$ cat src/rtl/clod_pim_row_sequencer_if.sv
// Command and address-handshake bundle between the PIM controller/array and the row sequencer.
interface clod_pim_row_sequencer_if #(
  parameter int addr_bits = 10
);
  logic                 i_start;
  logic [addr_bits-1:0] i_base;
  logic [addr_bits:0]   i_len;
  logic                 i_abort;
  logic [addr_bits-1:0] o_addr;
  logic                 o_addr_valid;
  logic                 i_addr_ready;
  logic                 o_busy;
  logic                 o_done;
  logic                 o_cmd_err;
  logic [addr_bits:0]   o_beat_count;

  modport master (
    output i_start, i_base, i_len, i_abort, i_addr_ready,
    input  o_addr, o_addr_valid, o_busy, o_done, o_cmd_err, o_beat_count
  );

  modport slave (
    input  i_start, i_base, i_len, i_abort, i_addr_ready,
    output o_addr, o_addr_valid, o_busy, o_done, o_cmd_err, o_beat_count
  );
endinterface

$ cat src/rtl/clod_pim_row_sequencer.sv
// Row address sequencer: turns a (base, length) command into a valid/ready stream of
// row addresses that wrap at num_rows-1, with done/error pulses and a beat counter.
module clod_pim_row_sequencer #(
  parameter int num_rows  = 1024,
  parameter int addr_bits = 10
) (
  input  logic                     i_clk,
  input  logic                     i_reset,
  clod_pim_row_sequencer_if.slave  bus
);

  typedef enum logic [1:0] {
    ST_IDLE  = 2'd0,
    ST_ISSUE = 2'd1,
    ST_DONE  = 2'd2
  } state_t;

  localparam logic [addr_bits-1:0] last_row_c = addr_bits'(num_rows - 1);
  localparam logic [addr_bits:0]   max_len_c  = (addr_bits + 1)'(num_rows);

  state_t               state_r;
  state_t               state_nxt_s;
  logic [addr_bits-1:0] addr_r;
  logic [addr_bits-1:0] addr_nxt_s;
  logic [addr_bits-1:0] addr_inc_s;
  logic [addr_bits:0]   remaining_r;
  logic [addr_bits:0]   remaining_nxt_s;
  logic [addr_bits:0]   beat_r;
  logic [addr_bits:0]   beat_nxt_s;
  logic                 valid_r;
  logic                 valid_nxt_s;
  logic                 busy_r;
  logic                 busy_nxt_s;
  logic                 done_r;
  logic                 done_nxt_s;
  logic                 err_r;
  logic                 err_nxt_s;
  logic                 handshake_s;
  logic                 cmd_ok_s;

  assign handshake_s = valid_r & bus.i_addr_ready;
  assign cmd_ok_s    = ({1'b0, bus.i_base} < max_len_c) && (bus.i_len <= max_len_c);
  assign addr_inc_s  = (addr_r == last_row_c) ? {addr_bits{1'b0}} : addr_r + addr_bits'(1);

  // State register.
  always_ff @(posedge i_clk or posedge i_reset) begin
    if (i_reset) begin
      state_r <= ST_IDLE;
    end else begin
      state_r <= state_nxt_s;
    end
  end

  // Next-state decode; abort wins over a same-cycle final handshake.
  always_comb begin
    state_nxt_s = state_r;
    case (state_r)
      ST_IDLE: begin
        if (bus.i_start && cmd_ok_s) begin
          state_nxt_s = (bus.i_len != {(addr_bits + 1){1'b0}}) ? ST_ISSUE : ST_DONE;
        end else begin
          state_nxt_s = ST_IDLE;
        end
      end
      ST_ISSUE: begin
        if (bus.i_abort) begin
          state_nxt_s = ST_IDLE;
        end else if (handshake_s && (remaining_r == (addr_bits + 1)'(1))) begin
          state_nxt_s = ST_DONE;
        end else begin
          state_nxt_s = ST_ISSUE;
        end
      end
      ST_DONE: state_nxt_s = ST_IDLE;
      default: state_nxt_s = ST_IDLE;
    endcase
  end

  // Next values of the registered outputs and datapath.
  always_comb begin
    addr_nxt_s      = addr_r;
    remaining_nxt_s = remaining_r;
    beat_nxt_s      = beat_r;
    valid_nxt_s     = (state_nxt_s == ST_ISSUE);
    busy_nxt_s      = (state_nxt_s != ST_IDLE);
    done_nxt_s      = (state_nxt_s == ST_DONE);
    err_nxt_s       = bus.i_start && ((state_r != ST_IDLE) || !cmd_ok_s);
    case (state_r)
      ST_IDLE: begin
        if (bus.i_start && cmd_ok_s) begin
          addr_nxt_s      = bus.i_base;
          remaining_nxt_s = bus.i_len;
          beat_nxt_s      = {(addr_bits + 1){1'b0}};
        end else begin
          addr_nxt_s      = addr_r;
        end
      end
      ST_ISSUE: begin
        if (handshake_s) begin
          addr_nxt_s      = addr_inc_s;
          remaining_nxt_s = remaining_r - (addr_bits + 1)'(1);
          beat_nxt_s      = beat_r + (addr_bits + 1)'(1);
        end else begin
          addr_nxt_s      = addr_r;
        end
      end
      default: begin
        addr_nxt_s = addr_r;
      end
    endcase
  end

  // Output and datapath registers.
  always_ff @(posedge i_clk or posedge i_reset) begin
    if (i_reset) begin
      addr_r      <= {addr_bits{1'b0}};
      remaining_r <= {(addr_bits + 1){1'b0}};
      beat_r      <= {(addr_bits + 1){1'b0}};
      valid_r     <= 1'b0;
      busy_r      <= 1'b0;
      done_r      <= 1'b0;
      err_r       <= 1'b0;
    end else begin
      addr_r      <= addr_nxt_s;
      remaining_r <= remaining_nxt_s;
      beat_r      <= beat_nxt_s;
      valid_r     <= valid_nxt_s;
      busy_r      <= busy_nxt_s;
      done_r      <= done_nxt_s;
      err_r       <= err_nxt_s;
    end
  end

  assign bus.o_addr       = addr_r;
  assign bus.o_addr_valid = valid_r;
  assign bus.o_busy       = busy_r;
  assign bus.o_done       = done_r;
  assign bus.o_cmd_err    = err_r;
  assign bus.o_beat_count = beat_r;

endmodule

$ cat src/flat_wrapper.sv
// flat-port wrapper written by rule: the top's interface ports become plain ports
module clod_pim_row_sequencer_flat 
#(
  parameter int num_rows  = 1024,
  parameter int addr_bits = 10
)
  (i_clk, i_reset, bus_i_start, bus_i_base, bus_i_len, bus_i_abort, bus_i_addr_ready, bus_o_addr, bus_o_addr_valid, bus_o_busy, bus_o_done, bus_o_cmd_err, bus_o_beat_count);
  clod_pim_row_sequencer_if #(.addr_bits(addr_bits)) bus_i ();
  input  logic i_clk;
  input  logic i_reset;
  input wire logic [$bits(bus_i.i_start)-1:0] bus_i_start;
  input wire logic [$bits(bus_i.i_base)-1:0] bus_i_base;
  input wire logic [$bits(bus_i.i_len)-1:0] bus_i_len;
  input wire logic [$bits(bus_i.i_abort)-1:0] bus_i_abort;
  input wire logic [$bits(bus_i.i_addr_ready)-1:0] bus_i_addr_ready;
  output wire logic [$bits(bus_i.o_addr)-1:0] bus_o_addr;
  output wire logic [$bits(bus_i.o_addr_valid)-1:0] bus_o_addr_valid;
  output wire logic [$bits(bus_i.o_busy)-1:0] bus_o_busy;
  output wire logic [$bits(bus_i.o_done)-1:0] bus_o_done;
  output wire logic [$bits(bus_i.o_cmd_err)-1:0] bus_o_cmd_err;
  output wire logic [$bits(bus_i.o_beat_count)-1:0] bus_o_beat_count;
  assign bus_i.i_start = bus_i_start;
  assign bus_i.i_base = bus_i_base;
  assign bus_i.i_len = bus_i_len;
  assign bus_i.i_abort = bus_i_abort;
  assign bus_i.i_addr_ready = bus_i_addr_ready;
  assign bus_o_addr = bus_i.o_addr;
  assign bus_o_addr_valid = bus_i.o_addr_valid;
  assign bus_o_busy = bus_i.o_busy;
  assign bus_o_done = bus_i.o_done;
  assign bus_o_cmd_err = bus_i.o_cmd_err;
  assign bus_o_beat_count = bus_i.o_beat_count;
  clod_pim_row_sequencer #(.num_rows(num_rows), .addr_bits(addr_bits)) u_core (.i_clk(i_clk), .i_reset(i_reset), .bus(bus_i));
endmodule
$ cat config.mk
export PLATFORM = ihp-sg13g2
export DESIGN_NAME = clod_pim_row_sequencer_flat
export DESIGN_NICKNAME = d
export VERILOG_FILES = /design/src/rtl/clod_pim_row_sequencer_if.sv /design/src/rtl/clod_pim_row_sequencer.sv /design/src/flat_wrapper.sv
export SDC_FILE = /design/constraint.sdc
export NUM_CORES = 1
export LEC_CHECK = 0
export ABC_AREA = 0
export ABC_CLOCK_PERIOD_IN_PS = 1900
export BUFFER_PORTS_ARGS = -buffer_cell sg13g2_buf_4
export CAP_MARGIN = 20
export CORE_MARGIN = 17
export CORE_UTILIZATION = 25
export CTS_CLUSTER_DIAMETER = 150
export DETAILED_ROUTE_END_ITERATION = 6
export GPL_TIMING_DRIVEN = 0
export HOLD_SLACK_MARGIN = 0.08
export PLACE_DENSITY_LB_ADDON = 0.1
export SLEW_MARGIN = 30
export SYNTH_ARGS = -nofsm -noshare
export SYNTH_HDL_FRONTEND = slang
export SYNTH_SLANG_ARGS = --single-unit
$ cat constraint.sdc
create_clock -name i_clk -period 1.9 [get_ports i_clk]
set_input_delay 0.19 -clock i_clk [delete_from_list [all_inputs] [get_ports i_clk]]
set_output_delay 0.19 -clock i_clk [all_outputs]
set_load 0.03 [all_outputs]
==> flow_summary.json <==
{
  "taps": 0,
  "slowest_stage": "dfrbpq_1",
  "setup_viol": 0,
  "drv_cap": 0,
  "metal3_usage_pct": 9.42,
  "diodes": 0,
  "ys_ff_latch": 36,
  "rows": 32,
  "critPathCaptureType": "flop",
  "routed_wl_mm": 10.3,
  "drv_fanout": 0,
  "finalCriticalPeriod_ps": 1670,
  "root_buffer": "buf_4",
  "cts_htree_levels": 3,
  "grt_use_metal2_pct": 13.8,
  "rsz0062_at_grt": "no",
  "metal4_usage_pct": 0,
  "start_util_pct": 25.9,
  "clkTransAtPathRegs_ps": 50,
  "antenna_found_initial": 0,
  "grt_max_degree": 9,
  "timing.final.crit_share_pct": 88.1,
  "postCtsHoldBufs": 0,
  "setup_tns_ps": 0,
  "hold_violations": 0,
  "ys_types": 29,
  "hold-path-endpoint": "u_core.bus.o_cmd_err",
  "fillCellCount": 1000,
  "relSlewSlack_pct": 85.3,
  "grt_pass1_vias": 2188,
  "core_mm2": 0.0150,
  "leakage_nw": 657,
  "drc": 0,
  "finalPower_mw": 2.32,
  "min_from": "bus_i_start",
  "grt-busiest-layer": "Metal2",
  "path_delay_family": "buffers and inverters",
  "grt_first_pass_wirelength_mm": 15.7,
  "arrival_ps": 1790,
  "yosys_most_used_dff": "dfrbpq_1",
  "ant_nets": 0,
  "routed_via_density": 6.19,
  "syn_inst": 259,
  "r2r_setup_slack_ps": 230,
  "synthesis.nets": 285,
  "mostFrequentLayoutCells": "buf_4, o21ai_1, dfrbpq_1",
  "cts-buffers-inserted": 9,
  "fmax_ghz": 0.597,
  "clock_sinks": 36,
  "worstPathRequired_ps": 2020,
  "initialDrtViolationCount": 93,
  "path_buf_inv": 7,
  "timing.rr.start": "u_core.state_r[0]",
  "place_congestion": 0.474,
  "chipWidth_um": 159,
  "gr-usage-all-layers_pct": 5.68,
  "power_density_mw_per_mm2": 474,
  "multi_input_area_mm2": 0.00185,
  "yosysSeqAreaShare_pct": 45.5,
  "peakVddDrop_v": 0.00342,
  "syn2layout_area_growth_pct": 26.5,
  "final_nets": 366,
  "grt_overflow": 0,
  "ys_warn_count": 1,
  "cp-start-kind": "flop",
  "drive_above_1_share_pct": 22.8,
  "cts_tree": "built",
  "finalClockSkew_ps": 8.91,
  "io_buffers": 50,
  "io_pins": 51,
  "cts_buffer_depth": 2,
  "vias": 2116,
  "die_area_mm2": 0.0251,
  "path_max_fanout": 8,
  "clk_latency_ps": 240,
  "r2r-end": "u_core.remaining_r[6]",
  "dp_hpwl_mm": 8.00,
  "firstDrtPassIters": 4,
  "wire_per_inst_um": 30.1,
  "slew_viol_final": 0,
  "outcome": "finished, final reports clean",
  "crit_type": "reg -> reg",
  "path_cells": "nor2b_2, and2_1, buf_4, buf_2, a221oi_1, buf_4, buf_8, buf_1, buf_8, buf_2, o21ai_1, o21ai_1",
  "min_path_cells": 3,
  "reg2reg_depth": 12,
  "worst_slew_pin_slew_ps": 368,
  "hold_class": "in -> reg",
  "seq_area_mm2": 0.00176,
  "syn_area_mm2": 0.00388,
  "die_h_um": 159,
  "final_common_cell": "buf_4",
  "critical-path-max-stage-delay_ps": 240,
  "syn_avg_cell_area_um2": 15.0
}
[synthesized netlist by cell type, drive strengths merged (2+ instances only)]
cell / n / area, um2
o21ai: 49 / 445
dfrbpq: 36 / 1760
nor2: 27 / 196
a21oi: 22 / 200
buf: 16 / 183
inv: 15 / 81.6
nand2: 15 / 109
nand3: 15 / 136
a21o: 10 / 127
nor3: 10 / 105
a22oi: 9 / 97.6
nor4: 8 / 131
and2: 6 / 54.4
or2: 5 / 45.4
nand2b: 4 / 36.3
and3: 2 / 25.4
mux2: 2 / 36.3
nand4: 2 / 21.8
[cell families (layout without fill, tap and decap cells)]
group           Yosys count  after routing  share of synthesized area, %
mux                       2              2                         0.936
compound gates           91             91                          22.8
xor+xnor                  1              1                         0.375
simple gates             98             98                          23.6
buf+inv                  31            114                          6.84
flops                    36             36                          45.5
[repair_timing]
action / in CTS / in global routing
resized for setup: 0 / 3
setup endpoints to repair: 0 / 13
setup buffers: 0 / 0
[stage by stage]
| step | area, um2 | setup slack (ps) | hold WS, ps | utilization, % | cells |
|---|---|---|---|---|---|
| 5_1_grt | 4900 | 70.1 | 94.6 | 32.7 | 342 |
| 3_3_place_gp | 4600 | 433 | 298 | 30.7 | 309 |
| 6_report | 4900 | 226 | 110 | 32.7 | 342 |
| 4_1_cts | 4900 | 55.8 | 94.9 | 32.7 | 342 |
| 3_5_place_dp | 4750 | 81.7 | 299 | 31.7 | 329 |
| 2_1_floorplan | 3880 | 691 | 269 | - | 259 |
[power by group]
part           switching (mW)  internal (mW)
registers               0.115           1.23
clock network           0.200          0.180
logic                   0.345          0.251
[worst min-delay path, stage by stage]
cell and delay, ps:
buf_4 60, inv_1 30, a21oi_1 30
[registers in the layout, summed over array words and instances, names as in the netlist]
name,flops
u_core.state_r,1
u_core.bus.o_done,1
u_core.bus.o_beat_count,11
u_core.bus.o_busy,1
u_core.bus.o_cmd_err,1
u_core.bus.o_addr,10
u_core.remaining_r,11
[worst max path at each step]
stage / start / to / slack [ps] / cells past startpoint
after global placement: i_reset / u_core.remaining_r[4] / 430 / 2
after detailed placement: u_core.state_r[0] / u_core.remaining_r[6] / 80 / 12
after CTS: u_core.state_r[0] / u_core.remaining_r[6] / 60 / 12
final: u_core.state_r[0] / u_core.remaining_r[6] / 230 / 12
after global routing: u_core.state_r[0] / u_core.remaining_r[6] / 70 / 12
after floorplan: u_core.bus.o_beat_count[0] / u_core.bus.o_beat_count[10] / 690 / 5
[cell type report]
type	count	area share [%]
multi-input combinational	192	37.7
buffer	16	3.74
inverter	15	1.66
clock buffer	9	2.66
timing repair buffer	70	17.9
clock inverter	4	0.444
sequential	36	36.0
[metal layers]
layer	vias up	wire length (um)	part of all wire, %
Metal1	1110	-	-
Metal2	983	5420	53
Metal3	21	4800	47
Metal4	2	63	0.61
Metal5	-	7	0.068
Note: power is estimated with default switching activity, not from simulation.
